## src/rtl/dbg_hub.sv

```systemverilog
// dbg_hub: routes host debug accesses to the internal CTL register file (segment 0) or to
// external segments. Reads are tracked in issue order with a per-head timeout. A run/halt/step
// FSM with a PC breakpoint controls the CPU clock enable.
module dbg_hub #(
    parameter int unsigned DATA_W     = 8,
    parameter int unsigned SEG_ADDR_W = 8,
    parameter int unsigned NUM_SEG    = 4,
    parameter int unsigned PC_W       = 12,
    parameter int unsigned MAX_OUTST  = 4,
    parameter int unsigned TIMEOUT    = 15,
    parameter int unsigned STEP_CYC   = 8,
    localparam int unsigned SEG_W     = $clog2(NUM_SEG)
) (
    input  logic                        clk,
    input  logic                        rst_n,
    input  logic [SEG_W+SEG_ADDR_W-1:0] dbg_addr,
    input  logic                        dbg_wen,
    input  logic                        dbg_ren,
    input  logic [DATA_W-1:0]           dbg_wdata,
    output logic [DATA_W-1:0]           dbg_rdata,
    output logic                        dbg_rdata_vld,
    output logic                        dbg_busy,
    output logic [SEG_ADDR_W-1:0]       seg_addr,
    output logic [DATA_W-1:0]           seg_wdata,
    output logic [NUM_SEG-1:0]          seg_wen,
    output logic [NUM_SEG-1:0]          seg_ren,
    input  logic [NUM_SEG*DATA_W-1:0]   seg_rdata,
    input  logic [NUM_SEG-1:0]          seg_rdata_vld,
    input  logic [PC_W-1:0]             pc,
    output logic                        cpu_en,
    output logic                        cpu_rst
);

    localparam int unsigned PTR_W = $clog2(MAX_OUTST);
    localparam int unsigned AGE_W = $clog2(TIMEOUT + 1);
    localparam int unsigned CNT_W = $clog2(STEP_CYC + 1);

    localparam logic [SEG_ADDR_W-1:0] AddrSysRst = SEG_ADDR_W'(0);
    localparam logic [SEG_ADDR_W-1:0] AddrRunCtl = SEG_ADDR_W'(1);
    localparam logic [SEG_ADDR_W-1:0] AddrBpLo   = SEG_ADDR_W'(2);
    localparam logic [SEG_ADDR_W-1:0] AddrBpHi   = SEG_ADDR_W'(3);
    localparam logic [SEG_ADDR_W-1:0] AddrStatus = SEG_ADDR_W'(4);
    localparam logic [SEG_ADDR_W-1:0] AddrPcLo   = SEG_ADDR_W'(5);
    localparam logic [SEG_ADDR_W-1:0] AddrPcHi   = SEG_ADDR_W'(6);

    localparam logic [DATA_W-1:0] TimeoutData  = DATA_W'(8'hDE);
    localparam logic [DATA_W-1:0] UnmappedData = DATA_W'(8'hAA);

    typedef enum logic [1:0] {
        StHalt = 2'd0,
        StRun  = 2'd1,
        StStep = 2'd2
    } state_e;

    // Address decode
    logic [SEG_W-1:0]      dec_seg;
    logic [SEG_ADDR_W-1:0] dec_addr;
    logic                  is_ctl;
    logic                  ctl_wr;
    logic                  runctl_wr;
    logic                  status_wr;

    assign dec_seg   = dbg_addr[SEG_ADDR_W +: SEG_W];
    assign dec_addr  = dbg_addr[SEG_ADDR_W-1:0];
    assign is_ctl    = (dec_seg == '0);
    assign ctl_wr    = dbg_wen && is_ctl;
    assign runctl_wr = ctl_wr && (dec_addr == AddrRunCtl);
    assign status_wr = ctl_wr && (dec_addr == AddrStatus);
    assign seg_addr  = dec_addr;
    assign seg_wdata = dbg_wdata;

    // CTL and FSM state
    state_e            state_q, state_d;
    logic [CNT_W-1:0]  step_cnt_q, step_cnt_d;
    logic              arm_q;
    logic              cpu_rst_q;
    logic              bp_en_q;
    logic [PC_W-1:0]   bp_q;
    logic              err_q, err_d;
    logic              bp_hit_q, bp_hit_d;
    logic              bp_hit_set;
    logic              bp_match;

    // Read FIFO
    logic [SEG_W-1:0]     fifo_seg_q  [MAX_OUTST];
    logic [DATA_W-1:0]    fifo_data_q [MAX_OUTST];
    logic [MAX_OUTST-1:0] fifo_have_q;
    logic [PTR_W-1:0]     wr_ptr_q, rd_ptr_q;
    logic [PTR_W:0]       count_q;
    logic [AGE_W-1:0]     age_q;

    logic                 full;
    logic                 head_valid;
    logic [SEG_W-1:0]     head_seg;
    logic                 head_have;
    logic                 head_ext;
    logic                 head_hit;
    logic                 head_timeout;
    logic                 stray;
    logic                 pop;
    logic                 push;
    logic                 drop;
    logic [NUM_SEG-1:0]   exp_vld;
    logic [DATA_W-1:0]    ctl_rdata;
    logic [DATA_W-1:0]    pop_data;

    logic [DATA_W-1:0]    dbg_rdata_q;
    logic                 dbg_rdata_vld_q;

    assign full       = (count_q == (PTR_W + 1)'(MAX_OUTST));
    assign head_valid = (count_q != '0);
    assign head_seg   = fifo_seg_q[rd_ptr_q];
    assign head_have  = fifo_have_q[rd_ptr_q];
    assign head_ext   = head_valid && !head_have && (head_seg != '0);
    assign head_hit   = head_ext && seg_rdata_vld[head_seg];
    assign head_timeout = head_valid && !head_have && !head_hit &&
                          (age_q == AGE_W'(TIMEOUT - 1));
    assign pop        = head_valid && (head_have || head_hit || head_timeout);
    // A full FIFO still accepts a read in the same cycle its head leaves.
    assign push       = dbg_ren && (!full || pop);
    assign drop       = dbg_ren && !push;
    assign dbg_busy   = full;

    // One-hot strobes to external segments; dropped reads are not forwarded.
    always_comb begin
        seg_wen = '0;
        seg_ren = '0;
        if (!is_ctl) begin
            seg_wen = dbg_wen ? (NUM_SEG'(1) << dec_seg) : '0;
            seg_ren = push ? (NUM_SEG'(1) << dec_seg) : '0;
        end
    end

    // Any valid other than the head's own expected response is a protocol error.
    always_comb begin
        exp_vld = '0;
        if (head_ext) begin
            exp_vld[head_seg] = 1'b1;
        end
        stray = |(seg_rdata_vld & ~exp_vld & ~NUM_SEG'(1));
    end

    // CTL register read mux, sampled into the FIFO entry at issue.
    always_comb begin
        ctl_rdata = UnmappedData;
        case (dec_addr)
            AddrSysRst: ctl_rdata = DATA_W'(cpu_rst_q);
            AddrRunCtl: ctl_rdata = DATA_W'({bp_en_q, 1'b0, state_q == StRun});
            AddrBpLo:   ctl_rdata = DATA_W'(bp_q[7:0]);
            AddrBpHi:   ctl_rdata = DATA_W'(bp_q[PC_W-1:8]);
            AddrStatus: ctl_rdata = DATA_W'({err_q, bp_hit_q, state_q});
            AddrPcLo:   ctl_rdata = DATA_W'(pc[7:0]);
            AddrPcHi:   ctl_rdata = DATA_W'(pc[PC_W-1:8]);
            default:    ;
        endcase
    end

    // Data for the entry leaving the FIFO head.
    always_comb begin
        pop_data = TimeoutData;
        if (head_have) begin
            pop_data = fifo_data_q[rd_ptr_q];
        end else if (head_hit) begin
            pop_data = seg_rdata[head_seg*DATA_W +: DATA_W];
        end
    end

    // FIFO payload storage; only read while the entry is valid, so no reset.
    always_ff @(posedge clk) begin
        if (push) begin
            fifo_seg_q[wr_ptr_q]  <= dec_seg;
            fifo_data_q[wr_ptr_q] <= ctl_rdata;
            fifo_have_q[wr_ptr_q] <= is_ctl;
        end
    end

    // FIFO pointers, head age and registered read return.
    always_ff @(posedge clk or negedge rst_n) begin
        if (!rst_n) begin
            wr_ptr_q        <= '0;
            rd_ptr_q        <= '0;
            count_q         <= '0;
            age_q           <= '0;
            dbg_rdata_q     <= '0;
            dbg_rdata_vld_q <= 1'b0;
        end else begin
            if (push) wr_ptr_q <= wr_ptr_q + PTR_W'(1);
            if (pop)  rd_ptr_q <= rd_ptr_q + PTR_W'(1);
            count_q <= count_q + (PTR_W + 1)'(push) - (PTR_W + 1)'(pop);
            age_q   <= (pop || !head_valid) ? '0 : age_q + AGE_W'(1);
            dbg_rdata_vld_q <= pop;
            if (pop) dbg_rdata_q <= pop_data;
        end
    end

    assign dbg_rdata     = dbg_rdata_q;
    assign dbg_rdata_vld = dbg_rdata_vld_q;

    // Breakpoint is masked on the first cycle out of HALT so a restart steps past it.
    assign bp_match = bp_en_q && (pc == bp_q) && !arm_q;

    // Run FSM next state and CPU clock enable.
    always_comb begin
        state_d    = state_q;
        step_cnt_d = step_cnt_q;
        bp_hit_set = 1'b0;
        cpu_en     = 1'b0;
        unique case (state_q)
            StHalt: begin
                if (runctl_wr && dbg_wdata[0]) begin
                    state_d = StRun;
                end else if (runctl_wr && dbg_wdata[1]) begin
                    state_d    = StStep;
                    step_cnt_d = CNT_W'(STEP_CYC - 1);
                end
            end
            StRun: begin
                cpu_en = !bp_match;
                if (bp_match) begin
                    state_d    = StHalt;
                    bp_hit_set = 1'b1;
                end else if (runctl_wr && !dbg_wdata[0]) begin
                    state_d = StHalt;
                end
            end
            StStep: begin
                cpu_en     = 1'b1;
                step_cnt_d = step_cnt_q - CNT_W'(1);
                if (step_cnt_q == '0) state_d = StHalt;
            end
            default: state_d = StHalt;
        endcase
        if (cpu_rst_q) begin
            state_d    = StHalt;
            cpu_en     = 1'b0;
            bp_hit_set = 1'b0;
        end
    end

    // Sticky status flags: set beats a simultaneous write-1-to-clear.
    always_comb begin
        err_d    = err_q;
        bp_hit_d = bp_hit_q;
        if (status_wr && dbg_wdata[3]) err_d    = 1'b0;
        if (status_wr && dbg_wdata[2]) bp_hit_d = 1'b0;
        if (drop || head_timeout || stray) err_d = 1'b1;
        if (bp_hit_set) bp_hit_d = 1'b1;
    end

    // FSM and CTL register state.
    always_ff @(posedge clk or negedge rst_n) begin
        if (!rst_n) begin
            state_q    <= StHalt;
            step_cnt_q <= '0;
            arm_q      <= 1'b1;
            cpu_rst_q  <= 1'b1;
            bp_en_q    <= 1'b0;
            bp_q       <= '0;
            err_q      <= 1'b0;
            bp_hit_q   <= 1'b0;
        end else begin
            state_q    <= state_d;
            step_cnt_q <= step_cnt_d;
            arm_q      <= (state_q == StHalt);
            err_q      <= err_d;
            bp_hit_q   <= bp_hit_d;
            if (ctl_wr && dec_addr == AddrSysRst) cpu_rst_q <= dbg_wdata[0];
            if (runctl_wr && state_q != StStep)   bp_en_q   <= dbg_wdata[2];
            if (ctl_wr && dec_addr == AddrBpLo)   bp_q[7:0] <= dbg_wdata[7:0];
            if (ctl_wr && dec_addr == AddrBpHi)   bp_q[PC_W-1:8] <= dbg_wdata[PC_W-9:0];
        end
    end

    assign cpu_rst = cpu_rst_q;

endmodule

```

## config.mk

```make
export PLATFORM = asap7
export DESIGN_NAME = dbg_hub
export DESIGN_NICKNAME = d
export VERILOG_FILES = /design/src/rtl/dbg_hub.sv
export SDC_FILE = /design/constraint.sdc
export NUM_CORES = 1
export LEC_CHECK = 0
export ABC_CLOCK_PERIOD_IN_PS = 560
export BUFFER_PORTS_ARGS = -buffer_cell BUFx3_ASAP7_75t_R
export CAP_MARGIN = 20
export CORE_ASPECT_RATIO = 1.75
export CORE_UTILIZATION = 35
export CORNER = BC
export DETAILED_ROUTE_END_ITERATION = 8
export PLACE_DENSITY = 0.67
export SYNTH_ARGS = -nofsm -noshare
export SYNTH_HDL_FRONTEND = slang
export SYNTH_SLANG_ARGS = --single-unit
```

## constraint.sdc

```tcl
# times in ps, capacitances in fF
create_clock -name clk -period 560 [get_ports clk]
set_input_delay 28 -clock clk [delete_from_list [all_inputs] [get_ports clk]]
set_output_delay 28 -clock clk [all_outputs]
set_load 1 [all_outputs]
```

; Word level (Yosys, flattened, before mapping)
; Memory sizes are Yosys's and may differ from the RTL's.
; Index checks and enable logic that the tools add are counted.
[op_classes]
shifts = 2
n_addsub = 6
bitwise = 2
n_lt_le_gt_ge = 5
mux = 39
n_eq_ne = 17
reduce_logical = 50
[op_table]
columns = operator, count
row1 = 8-bit one-hot mux with 7 select lines, 1
row2 = 4-bit 2-to-1 mux, 8
row3 = 32-bit by 6-bit indexed part select with 8-bit output, 1
row4 = 8-bit by 3-bit == test with 1-bit output (second input constant), 3
row5 = 1-bit logical AND, 24
row6 = 8-bit by 2-bit == test with 1-bit output (second input constant), 2
row7 = 8-bit 2-to-1 mux, 2
row8 = 1-bit 2-to-1 mux, 14
row9 = 12-bit == test, 1
row10 = 2-bit 2-to-1 mux, 6
row11 = 2-bit by 3-bit < comparator with 1-bit output (second input constant), 3
row12 = 8-bit by 1-bit == test with 1-bit output (second input constant), 1
row13 = 1-bit logical NOT, 8
row14 = 8-bit logical NOT, 1
row15 = 4-bit one-hot mux with 2 select lines, 1
row16 = 2-bit nonzero test, 4
row17 = 1-bit logical OR, 6
row18 = 2-bit != test (second input constant), 3
row19 = 2-bit one-hot mux with 3 select lines, 1
row20 = 3-bit AND reduction, 2
row21 = 2-bit by 1-bit adder with 2-bit output (second input constant), 2
row22 = 4-bit by 1-bit adder with 4-bit output (second input constant), 1
row23 = 4-bit AND, 1
row24 = 1-bit binary-select mux with 2-bit select, 2
row25 = other kinds (20), 23
[word_totals]
word_cells = 139
reg_bits = 47
in_bits = 70
ram_bits = 40
output_inout_bits = 36
mem_count = 2
[memory_table]
columns = name, depth, width, rd, rd_clocked_by_memory_dff, write_ports, line_no
row1 = fifo_data_q, 4, 8, 1, 0, 1, 86  ; logic [DATA_W-1:0] fifo_data_q [MAX_OUTST];
row2 = fifo_seg_q, 4, 2, 1, 0, 1, 85  ; logic [SEG_W-1:0] fifo_seg_q [MAX_OUTST];

; Logic depth before layout (Yosys ltp)
; Gate-level depths: netlist (run 1).
[logic_depth]
word_depth = 18
depth_mapped = 14
depth_no_buf = 11

; Least setup slack after synthesis (run 1)
; Ideal clock, no wire load.
[synth_timing]
path_type = register -> register
startpoint = reg rd_ptr_q[0]
endpoint = reg count_q[2]
setup_ps = 14.7
slack_ps = 225.0
arrival_time_ps = 320.3
stages_incl_launch_ff = 15
n_path_buf = 3
cell_sequence = DFFASRHQNx1 > BUFx6f > NAND2x2 > OA211x2 > BUFx6f > OA221x2 > AO32x2 > NAND2x2 > AO21x2 > INVx4 > BUFx6f > AND2x2 > FAx1 > XNOR2x2 > XNOR2x2
[synth_between]
elab_chain_cells = 15
word_cells_on_any_way = 20
[synth_rtl]
columns = element, line_no
row1 = from (decl), 88  ; logic [PTR_W-1:0] wr_ptr_q, rd_ptr_q;
row2 = from (signal assigned), 188  ; if (pop) rd_ptr_q <= rd_ptr_q + PTR_W'(1);
row3 = "parallel branches: the longest is 9 deep, another holds memory read 4 x 2 bit", n/a
row4 = 1-bit logical OR (*), 118  ; assign pop = head_valid && (head_have || head_hit || head_timeout);
row5 = 1-bit logical AND (*), 118
row6 = via pop, 100  ; logic pop;
row7 = 1-bit logical OR, 120  ; assign push = dbg_ren && (!full || pop);
row8 = 1-bit logical AND, 120
row9 = 3-bit by 1-bit adder with 3-bit output, 189  ; count_q <= count_q + (PTR_W + 1)'(push) - (PTR_W + 1)'(pop);
row10 = 3-bit by 1-bit subtractor with 3-bit output (*), 189
row11 = to (signal assigned), 189
row12 = to (decl), 89  ; logic [PTR_W:0] count_q;
; Mark *: on every way through the listed nets, which the timed path passes. The select of a mux whose other input is x is not followed.
; A chain may end at the register's enable or synchronous reset.

; Worst setup path in the final report (run 1)
[layout_timing]
startpoint = reg rd_ptr_q[0]
endpoint = out seg_ren[3]
[layout_between]
elab_chain_cells = 15
word_cells_on_any_way = 20
[layout_rtl]
columns = element, line_no
row1 = "parallel branches: the longest is 9 deep, another holds memory read 4 x 2 bit", n/a
row2 = 1-bit logical OR (*), 118
row3 = 1-bit logical AND (*), 118
row4 = 1-bit logical OR (*), 120
row5 = 1-bit logical AND (*), 120
row6 = 4-bit 2-to-1 mux (*), 130  ; seg_ren = push ? (NUM_SEG'(1) << dec_seg) : '0;
row7 = 4-bit 2-to-1 mux (*), 128  ; if (!is_ctl) begin
row8 = to (decl), 26  ; output logic [NUM_SEG-1:0] seg_ren,
; Every way passes the cells marked *. The select of a mux whose other input is x is not followed.

==> results of run 1 <==
==> placed cells by master, fill, tap and decap left out, types with 5 or more instances in the layout <==
cell type / count
AOI21x1: 55
OR2x2: 12
BUFx3: 105
AO22x1: 5
DFFHQNx1: 44
TIEHIx1: 43
AND4x1: 7
AND3x1: 54
XNOR2x2: 13
DFFASRHQNx1: 43
NAND2x1: 29
INVx1: 49
AO21x1: 53
BUFx4: 9
OR4x1: 9
AND2x2: 30
OR3x1: 20
OA211x2: 19
BUFx2: 13
AOI211x1: 9
OAI21x1: 15
OA21x2: 42
NOR2x1: 22
==> through the flow <==
stage | util [%] | total power, mW | hold slack, ps | cells | worst slack (ps)
after floorplan | - | 1.09 | 2.21 | 662 | 225
after global placement | 40.6 | 1.15 | 35.0 | 857 | 129
after detailed placement | 40.6 | 1.15 | 35.3 | 857 | 125
after CTS | 41.8 | 1.31 | 2.02 | 884 | 77.6
after global routing | 41.8 | 1.36 | 0.00502 | 884 | 58.0
final | 41.8 | 1.30 | -0.284 | 884 | 81.3
==> synthesized netlist by cell type, types with 3 or more instances <==
library cell,n
AOI21x1,55
AND3x1,54
AO21x1,53
INVx1,49
BUFx2,47
DFFHQNx1,44
DFFASRHQNx1,43
OA21x2,42
AND2x2,30
NAND2x1,29
NOR2x1,22
OR3x1,20
OA211x2,19
OAI21x1,15
XNOR2x2,13
OR2x2,12
AOI211x1,9
OR4x1,9
AND4x1,7
BUFx6f,6
AO22x1,5
AO211x2,4
NAND2x2,4
BUFx3,3
OAI22x1,3
==> cells by family (layout without fill, tap and decap cells) <==
logic type / after synthesis / in the layout
compound gates: 215 / 215
simple gates: 191 / 191
buf+inv: 108 / 184
flops: 87 / 87
xor+xnor: 15 / 15
other cells: 2 / 45
fa+ha+maj: 1 / 1
==> layout make-up <==
| type | count | area, um^2 | area share, % |
|---|---|---|---|
| Timing Repair Buffer | 116 | 9.99 | 10.6 |
| Clock inverter | 1 | 0.0875 | 0.0931 |
| Clock buffer | 15 | 1.88 | 2.00 |
| Inverter | 52 | 2.35 | 2.50 |
| Tie cell | 45 | 1.97 | 2.09 |
| Tap cell | 146 | 4.26 | 4.53 |
| Sequential cell | 87 | 29.1 | 31.0 |
| Multi-Input combinational cell | 422 | 44.3 | 47.2 |
==> sequential cells by signal (all words and copies together), names as in the netlist, 2 cells and up <==
| register | cells |
|---|---|
| fifo_seg_q | 8 |
| fifo_data_q | 32 |
| age_q | 4 |
| dbg_rdata | 8 |
| fifo_have_q | 4 |
| wr_ptr_q | 2 |
| state_q | 2 |
| step_cnt_q | 4 |
| bp_q | 12 |
| rd_ptr_q | 2 |
| count_q | 3 |
==> routing by layer <==
| layer | vias up | GRT usage (%) | routed length (um) |
|---|---|---|---|
| M1 | 2317 | - | - |
| M2 | 3160 | 14.1 | 576 |
| M3 | 295 | 16.7 | 945 |
| M5 | 0 | 2.57 | 63 |
| M7 | - | 0 | 0 |
| M4 | 45 | 2.54 | 154 |
| M6 | 0 | 0 | 0 |
==> critical path, cell delays in order (launching register included) <==
cell and delay, ps:
DFFASRHQNx1 41, BUFx3 36, INVx2 39, AO211x2 36, OAI21x1 38, AO32x2 52
AO21x1 70, BUFx3 43, AND4x1 18, BUFx3 13
==> where the power goes <==
part           total [mW]  leakage, nW  internal (mW)  switching, mW
clock               0.163         1.60         0.0840         0.0792
sequential          0.399         11.3          0.343         0.0553
combinational       0.743         41.9          0.351          0.392
total                1.30         54.9          0.778          0.526
==> timing repair <==
| item | in CTS | in global routing |
|---|---|---|
| hold endpoints to repair | 58 | 0 |
| setup buffers | 0 | 0 |
| hold buffers | 11 | 0 |
==> final timing paths <==
check	from	to	slack, ps	cells past startpoint
worst max-delay path	rd_ptr_q[0]$_DFFE_PN0P_	seg_ren[3]	81	9
worst min-delay path	rst_n	step_cnt_q[1]$_DFFE_PN0P_	-0.3	2
worst max register to register	rd_ptr_q[0]$_DFFE_PN0P_	fifo_data_q[0][2]$_DFFE_PP_	130	8
worst min register to register	fifo_data_q[2][4]$_DFFE_PP_	fifo_data_q[2][4]$_DFFE_PP_	35	1
max in group asynchronous	rst_n	arm_q$_DFF_PN1_	505	2
min in group clk	dbg_wdata[7]	bp_q[7]$_DFFE_PN0P_	4	3
==> summary.md, run 1 <==
| Metric | Value |
|---|---|
| Total grt overflow | 0 |
| I/O pin count | approximately 110 |
| Die W | between 10 and 15 um |
| Fmax | approximately 2100 MHz |
| Mapped Cells | ~620 |
| Via Count | 5817 |
| Post-Route Setup TNS | 0 ps |
| FILL cells | roughly 1200 |
| WP data arrival | between 400 and 500 ps |
| YS warnings | 1 |
| RSZ-0062 raised after global routing | false |
| Compound-Gate Fraction of Synth Area | 30.3% |
| Adder-Cell Fraction of Synth Area | less than 1% |
| Simple-gate share of the synthesized area | 21.5% |
| Starting Density | between 30% and 40% |
| Syn avg cell area | 0.130 um^2 |
| Post-CTS sizing | 0 |
| Hold Fails Final Rpt | 1 |
| CTS tree | built |
| Dpl hpwl | 1.39 mm |
| Post-place instance area | around 91 um^2 |
| Pwr Density | approximately 14000 mW/mm^2 |
| Final Net Count | about 800 |
| Die Ht | 22.1 um |
| Crit path required time | about 530 ps |
| RePlAce Congestion | ~0.54 |
| Least-Margin Pin Slew | approximately 150 ps |
| Clock Tree Buf Depth | 2 |
| Largest net degree at the start of global routing | between 40 and 50 |
| Status | finished, violations left |
| Core Box Area | 225 um^2 |
| Router iterations before antenna repair | 4 |
| Crit end category | primary output |
| Die ar. | 297 um^2 |
| Leakage | around 55 nW |
| WS Path Type | flop to primary output |
| Wire length per cell | between 1.5 and 2 um |
| ANT nets after route | 0 |
| Main combinational cell family by area after synthesis | compound AO/OA/AOI/OAI gates |
| Clk_skew | between 3 and 4 ps |
| Max_slew headroom | ~53% |
| Min-Delay Path Class | input port to async pin |
| Diodes inserted | 0 |
| Distinct cell type count after synthesis | 42 |
| Vias per inst | between 6 and 7 |
| TritonCTS buffer count | 9 |
| Syn Std Cell Area | around 80 um^2 |
| GRT Overall Usage | 7.41% |
| Crit Path Max Fanout | 36 |
| # DRC | 0 |
| Share of the synthesized area in the top cell type | between 20% and 30% |
| Yosys reg bits | slightly below 90 |
| Max-slew violations | 0 |
| Worst IR Drop VDD | between 3 and 4 mV |
| Clk Latency, worst-skew pair | 49 ps |
| Routed wire length | between 1.5 and 2 mm |
| 1st-iter DRT viols | 102 |
| Max-cap violations | 0 |
| Final Setup Violations | 0 |
| Fraction of layout cells with a size suffix above 1 | 35.8% |
| Root Driver | BUFx4 |
| Async SR Flop Fraction | 49.4% |
| Vias in the first global route | about 5600 |
| Prevailing post-synth register cell | DFFHQNx1 |
| Period utilization | between 80% and 90% |
| Clk pin slew, worst setup/hold paths | ~19 ps |
| Synth top area cells | DFFASRHQNx1 (20%), DFFHQNx1 (16%), AOI21x1 (8.0%) |
| Tmin final | approximately 480 ps |
| Register area share after synthesis | 36.2% |
| First-pass GRT wire length | between 2 and 3 mm |
| Area Growth Syn to Fin | 16.8% |
| Post-route cell area | approximately 94 um^2 |
| Failing checks | negative hold slack |
| Fin Hold WS | -0.284 ps |
| Clock Sinks | 87 |
| Setup crit start kind | flop |
| H-tree depth | 3 |
| Port bufs | ~100 |
| Cell accounting for the most synthesized area | DFFASRHQNx1 |
| FP Rows | 73 |
| XOR/XNOR Fraction of Synth Area | under 10% |
(Power assumes the default switching activity.)
==> run 2, diff against run 1 <==
- MAX_ROUTING_LAYER: unset -> M5
- REMOVE_ABC_BUFFERS: unset -> 1
==> run 2 against run 1 <==
Compared with the run above: via count decreased by 1.0%; first-iteration DRC count fell by 6.9%; sequential power rose by 3%; sequential share of layout area increased by 0.087 points; die area is the same; global-route usage rose by 2.0 points; critical endpoint is now seg_ren[2]; setup slack got worse by 2.8 ps; the run still ends with negative hold slack unresolved; core utilization down 0.12 points; wire length fell by 1.8%; combinational power is 2% lower.
==> summary.md, run 2 (same netlist as run 1, synthesis figures left out) <==
| Metric | Value |
|---|---|
| Status | finished, violations left |
| Failing checks | negative hold slack |
| Max-cap violations | 0 (unchanged) |
| Least-Margin Pin Slew | 154 ps (+1.96 ps) |
| Crit path required time | 532 ps (about the same) |
| Core Box Area | 225 um^2 (unchanged) |
| Clock Tree Buf Depth | 2 (unchanged) |
| Hold Fails Final Rpt | 5 (+4) |
| Post-CTS setup buffers | 0 (unchanged) |
| WS Path Type | flop to primary output |
| Max_slew headroom | 52.0% (-0.61 points) |
| Worst IR Drop VDD | 3.77 mV (-1.7%) |
| Post-CTS sizing | 0 (unchanged) |
| Dpl hpwl | 1.36 mm (-2.2%) |
| CTS tree | built |
| Min-Delay Path Class | input port to async pin |
| Fraction of layout cells with a size suffix above 1 | 35.8% (unchanged) |
| GRT Overall Usage | 9.43% (+2.0 points) |
| I/O pin count | 106 (unchanged) |
| Crit end category | primary output |
| Via Count | 5759 (-1.0%) |
| Most common cell after layout, fill and taps aside | BUFx3 |
| RePlAce Congestion | 0.573 (+5.2%) |
| 1st-iter DRT viols | 95 (-6.9%) |
| First-pass GRT wire length | 2.76 mm (-1.3%) |
| Max-slew violations | 0 (unchanged) |
| # DRC | 0 (unchanged) |
| Die Ht | 22.1 um (unchanged) |
| Final Net Count | 804 (unchanged) |
| Clock Sinks | 87 (unchanged) |
| M2 wire length | 637 um (+11%) |
| Wire length per cell | 1.93 um (-1.8%) |
| Clk Latency, worst-skew pair | 49 ps (about the same) |
| Largest register FFs | 32 (unchanged) |
| WP data arrival | 454 ps (+3 ps) |
| Vias per inst | 6.51 (-1.0%) |
| Die W | 13.5 um (unchanged) |
| Pwr Density | 13700 mW/mm^2 (-1.0%) |
| Routed wire length | 1.71 mm (-1.8%) |
| Vias in the first global route | 5538 (-0.93%) |
| Post-layout util | 41.7% (-0.12 points) |
| Largest net degree at the start of global routing | 44 (unchanged) |
| Leakage | 54.6 nW (-0.51%) |
| Total grt overflow | 0 (unchanged) |
| FP Rows | 73 (unchanged) |
| ANT nets after route | 0 (unchanged) |
| Biggest regs | fifo_data_q: 32 flops, bp_q: 12 flops |
| Wire length on M3 | 898 um (-5.0%) |
| Setup crit start kind | flop |
| H-tree depth | 3 (unchanged) |
| Final Setup Violations | 0 (unchanged) |
| RSZ-0062 raised after global routing | false |
| Tmin final | 482 ps (+2.84 ps) |
| TritonCTS buffer count | 9 (unchanged) |
| Area Growth Syn to Fin | 16.5% |
| Fin Hold WS | -1.53 ps (-1.25 ps) |
| Die ar. | 297 um^2 (unchanged) |
| R2R cell count | 7 (-1) |
| Starting Density | 35.8% (unchanged) |
| Cts hold-fix bufs | 11 (unchanged) |
| M4 routed WL | 113 um (-27%) |
| Fmax | 2080 MHz (-0.59%) |
| Root Driver | BUFx4 |
| Port bufs | 102 (unchanged) |
| Post-Route Setup TNS | 0 ps (unchanged) |
| Clk pin slew, worst setup/hold paths | 21 ps (about the same) |
| Most frequent cells in the layout | BUFx3 (105), AOI21x1 (55), AND3x1 (54) |
| Diodes inserted | 0 (unchanged) |
| Crit Path Max Fanout | 23 (-36%) |
| Period utilization | 86.0% (+0.51 points) |
| Clk_skew | 3.98 ps (+0.650 ps) |
| Top reg by flops | fifo_data_q |
| FILL cells | 1143 (-0.87%) |
| Router iterations before antenna repair | 3 (-1) |
-- run 2: cell count changes in the layout (fill, tap and decap cells not counted) --
cell / before / now
BUFx2: 13 / 11
BUFx4f: 0 / 2
BUFx12: 2 / 1
BUFx8: 2 / 0
INVx3: 0 / 2
INVx4: 2 / 3
-- run 2: area by class of cell --
| type | count | area (um^2) | share of cell area [%] |
|---|---|---|---|
| multi-input cells | 422 | 44.3 | 47.3 |
| clock inverters | 4 | 0.321 | 0.342 |
| tie cells | 45 | 1.97 | 2.10 |
| inverters | 52 | 2.35 | 2.51 |
| well taps | 146 | 4.26 | 4.54 |
| flip-flops and latches | 87 | 29.1 | 31.1 |
| repair buffers | 116 | 9.99 | 10.7 |
| clock buffers | 12 | 1.39 | 1.48 |
-- run 2: worst paths after layout --
| kind | to | start | slack [ps] |
|---|---|---|---|
| worst max-delay path | seg_ren[2] | rd_ptr_q[0]$_DFFE_PN0P_ | 78 |
| worst min-delay path | count_q[2]$_DFF_PN0_ | rst_n | -2 |
| worst max register to register | fifo_data_q[2][4]$_DFFE_PP_ | rd_ptr_q[0]$_DFFE_PN0P_ | 107 |
| worst min register to register | fifo_data_q[2][6]$_DFFE_PP_ | fifo_data_q[2][6]$_DFFE_PP_ | 35 |
| max in group asynchronous | arm_q$_DFF_PN1_ | rst_n | 500 |
| min in group clk | bp_q[7]$_DFFE_PN0P_ | dbg_wdata[7] | 4 |
-- run 2: worst max-delay path, stage by stage, from the launching register on --
cell and delay, ps:
DFFASRHQNx1 99, INVx2 52, AO211x2 39, OAI21x1 40, AO32x2 51, AO21x1 63
AND4x1 33, BUFx3 14
-- run 2: per-layer routing --
| metal | track usage [%] | part of all wire, % | vias to the layer above |
|---|---|---|---|
| M2 | 15.1 | 37 | 3148 |
| M3 | 15.9 | 53 | 254 |
| M7 | - | 0 | - |
| M4 | 1.65 | 6.6 | 40 |
| M5 | 2.35 | 3.3 | 0 |
| M1 | - | - | 2317 |
| M6 | - | 0 | 0 |
-- run 2: power breakdown --
group / leakage (nW) / switching [mW] / total, mW / internal, mW
registers: 11.3 / 0.0670 / 0.410 / 0.343
logic: 41.9 / 0.380 / 0.731 / 0.351
clock network: 1.32 / 0.0833 / 0.146 / 0.0631
total: 54.6 / 0.530 / 1.29 / 0.757
-- run 2: per-stage QoR --
stage / hold slack (ps) / area [um^2] / instances / setup slack, ps / power (mW)
after floorplan: 2.21 / 77.8 / 606 / 91.7 / 1.03
after global routing: 0.237 / 93.7 / 884 / 57.8 / 1.34
after CTS: 1.81 / 93.7 / 884 / 79.4 / 1.30
after global placement: 35.1 / 91.2 / 857 / 105 / 1.15
final: -1.53 / 93.7 / 884 / 78.5 / 1.29
after detailed placement: 35.5 / 91.2 / 857 / 106 / 1.15
==> run 3, diff against run 2 <==
--- a/config.mk
+++ b/config.mk
@@ -6,5 +6,5 @@
 export NUM_CORES = 1
 export LEC_CHECK = 0
-export ABC_CLOCK_PERIOD_IN_PS = 560
+export ABC_CLOCK_PERIOD_IN_PS = 510
 export BUFFER_PORTS_ARGS = -buffer_cell BUFx3_ASAP7_75t_R
 export CAP_MARGIN = 20
==> constraint.sdc (replaced) <==
# times in ps, capacitances in fF
create_clock -name clk -period 510 [get_ports clk]
set_input_delay 25.5 -clock clk [delete_from_list [all_inputs] [get_ports clk]]
set_output_delay 25.5 -clock clk [all_outputs]
set_load 2 [all_outputs]
==> run 3 against run 2 <==
Compared with the run above: the run now ends clean; critical path depth increased by 1; wire length increased by 1.1%; sequential cell count unchanged; highest routed layer unchanged; die area unchanged; global-route usage about the same; largest power group unchanged; core utilization increased by 0.29 points; largest cell class unchanged; clock-buffer cell count unchanged; critical path type unchanged; cell area increased by 0.70%.
==> summary.md, run 3 (same netlist as run 1, synthesis figures left out) <==
| Metric | Value |
|---|---|
| Largest net degree at the start of global routing | 43 (-2.3%) |
| RSZ-0062 raised after global routing | false |
| GRT Overall Usage | 9.46% (+0.030 points) |
| Tmin final | just over 400 ps |
| First-pass GRT wire length | 2.76 mm (+0.11%) |
| Most frequent cells in the layout | BUFx3 (105), AOI21x1 (55), AND3x1 (54) |
| Fmax | between 2000 and 2500 MHz |
| Worst IR Drop VDD | 4.45 mV (+18%) |
| Fraction of layout cells with a size suffix above 1 | 36.4% (+0.60 points) |
| TritonCTS buffer count | 9 (unchanged) |
| Clk_skew | 3.67 ps (-0.306 ps) |
| CTS tree | built |
| Min-Delay Path Class | input port to flop |
| Final Non-Filler Cells | 891 (+0.79%) |
| Least-Margin Pin Slew | 138 ps (-15.9 ps) |
| FP Rows | 73 (unchanged) |
| Final Setup Violations | 0 (unchanged) |
| Clk pin slew, worst setup/hold paths | 20 ps (about the same) |
| Crit Path Max Fanout | 40 (+74%) |
| Post-place instance area | 91.3 um^2 (+0.16%) |
| Diodes inserted | 0 (unchanged) |
| Max-cap violations | 0 (unchanged) |
| Pwr Density | 15100 mW/mm^2 (+10%) |
| Die W | 13.5 um (unchanged) |
| Total grt overflow | 0 (unchanged) |
| Clock Tree Buf Depth | 2 (unchanged) |
| Setup crit start kind | flop |
| Die ar. | 297 um^2 (unchanged) |
| FILL cells | 1155 (+1.0%) |
| Port bufs | 102 (unchanged) |
| Wire length per cell | 1.94 um (+0.32%) |
| Max-slew violations | 0 (unchanged) |
| Clock Sinks | 87 (unchanged) |
| RePlAce Congestion | 0.562 (-1.9%) |
| Slowest stage cell on the critical path | DFFASRHQNx1 |
| Leakage | 55.1 nW (+1.0%) |
| Post-layout util | 42.0% (+0.29 points) |
| H-tree depth | 3 (unchanged) |
| Clk Latency, worst-skew pair | 49 ps (about the same) |
| Period utilization | between 70% and 80% |
| 1st-iter DRT viols | 100 (+5.3%) |
| Post-Route Setup TNS | 0 ps (unchanged) |
| Vias in the first global route | 5504 (-0.61%) |
| Post-Place Cells | 858 (+0.12%) |
| Crit path max-delay family | compound AO/OA/AOI/OAI gates |
| Final Net Count | 811 (+0.87%) |
| Routed wire length | 1.73 mm (+1.1%) |
| Post-CTS setup buffers | 0 (unchanged) |
| Final Total Pwr | 1.43 mW (+11%) |
| ANT nets after route | 0 (unchanged) |
| Area Growth Syn to Fin | 17.3% |
| Dpl hpwl | 1.33 mm (-1.5%) |
| # DRC | 0 (unchanged) |
| Buf+Inv Stages, Crit Path | 2 (unchanged) |
| Root Driver | BUFx4 |
| Crit end category | primary output |
| Router iterations before antenna repair | 4 (+1) |
| I/O pin count | 106 (unchanged) |
| Core Box Area | 225 um^2 (unchanged) |
| Most common cell after layout, fill and taps aside | BUFx3 |
| Hold Fails Final Rpt | 0 (-5) |
| Largest register FFs | 32 (unchanged) |
| Top reg by flops | fifo_data_q |
| Crit path required time | 485 ps (-48 ps) |
| Slowest stage delay, CP | 98 ps (about the same) |
| Starting Density | 35.8% (unchanged) |
| Via Count | 5829 (+1.2%) |
| Biggest regs | fifo_data_q: 32 flops, bp_q: 12 flops |
| Post-route cell area | 94.4 um^2 (+0.70%) |
| Max_slew headroom | 57.0% (+5.0 points) |
| Worst-path cell chain | NAND2x2, OA211x2, OA221x2, AO32x2, AO21x1, BUFx6f, AND4x1, BUFx3 |
| WS Path Type | flop to primary output |
| Vias per inst | 6.54 (+0.42%) |
| WP data arrival | 381 ps (-72 ps) |
| Die Ht | 22.1 um (unchanged) |
| Status | completed |
==> run 3: changes by cell type in the layout (fill, tap and decap cells not counted) <==
cell / before / now
BUFx2: 11 / 18
BUFx4f: 2 / 0
INVx4: 3 / 1
BUFx12: 1 / 2
BUFx6f: 0 / 1
INVx3: 2 / 3
INVx5: 0 / 1
==> run 3: path summary, 6_finish.rpt <==
path	from	cells past startpoint	slack, ps	end
worst max-delay path	rd_ptr_q[0]$_DFFE_PN0P_	8	103	seg_ren[2]
worst min-delay path	dbg_wdata[1]	3	4	bp_q[9]$_DFFE_PN0P_
worst max register to register	rd_ptr_q[0]$_DFFE_PN0P_	11	104	count_q[2]$_DFF_PN0_
worst min register to register	fifo_data_q[2][2]$_DFFE_PP_	1	35	fifo_data_q[2][2]$_DFFE_PP_
max in group asynchronous	rst_n	3	445	cpu_rst$_DFFE_PN1P_
min in group asynchronous	rst_n	3	10	count_q[0]$_DFF_PN0_
==> run 3: per-layer routing <==
| metal | share of wire [%] | GRT usage (%) | vias up | wire length (um) |
|---|---|---|---|---|
| M1 | - | - | 2331 | - |
| M2 | 39 | 15.7 | 3217 | 670 |
| M3 | 52 | 15.7 | 244 | 901 |
| M4 | 6.0 | 1.34 | 37 | 103 |
| M5 | 3.0 | 2.43 | 0 | 52 |
| M6 | 0 | - | 0 | 0 |
| M7 | 0 | - | - | 0 |
==> run 3: timing repair <==
item	in CTS	in global routing
resized for setup	0	0
hold endpoints to repair	59	0
hold buffers	17	0
==> run 3: worst reg2reg max path, stage delays in order (launching register included) <==
cell         delay, ps
DFFASRHQNx1         98
NAND2x2             20
OA211x2             51
OA221x2             40
AO32x2              34
NAND2x2             18
AO21x2              24
INVx4               16
AND2x2              24
FAx1                19
XNOR2x2             29
XNOR2x2             20
==> run 3: stage by stage <==
step / setup slack, ps / hold slack, ps
after floorplan: 41.7 / -0.292
after global placement: 109 / 35.0
after detailed placement: 108 / 35.5
after CTS: 105 / 2.26
after global routing: 89.2 / 0.675
final: 103 / 3.82
==> run 3: final cells by class <==
cell class	instances	area [um^2]	share of cell area, %
Inverter	52	2.35	2.49
Clock inverter	4	0.321	0.340
Timing Repair Buffer	123	10.6	11.2
Clock buffer	12	1.46	1.55
Tie cell	45	1.97	2.09
Tap cell	146	4.26	4.51
Multi-Input combinational cell	422	44.3	47.0
Sequential cell	87	29.1	30.9
==> run 3: report_power, final <==
| part | switching [mW] | internal (mW) |
|---|---|---|
| Clock | 0.0910 | 0.0757 |
| Combinational | 0.433 | 0.388 |
| Sequential | 0.0657 | 0.377 |
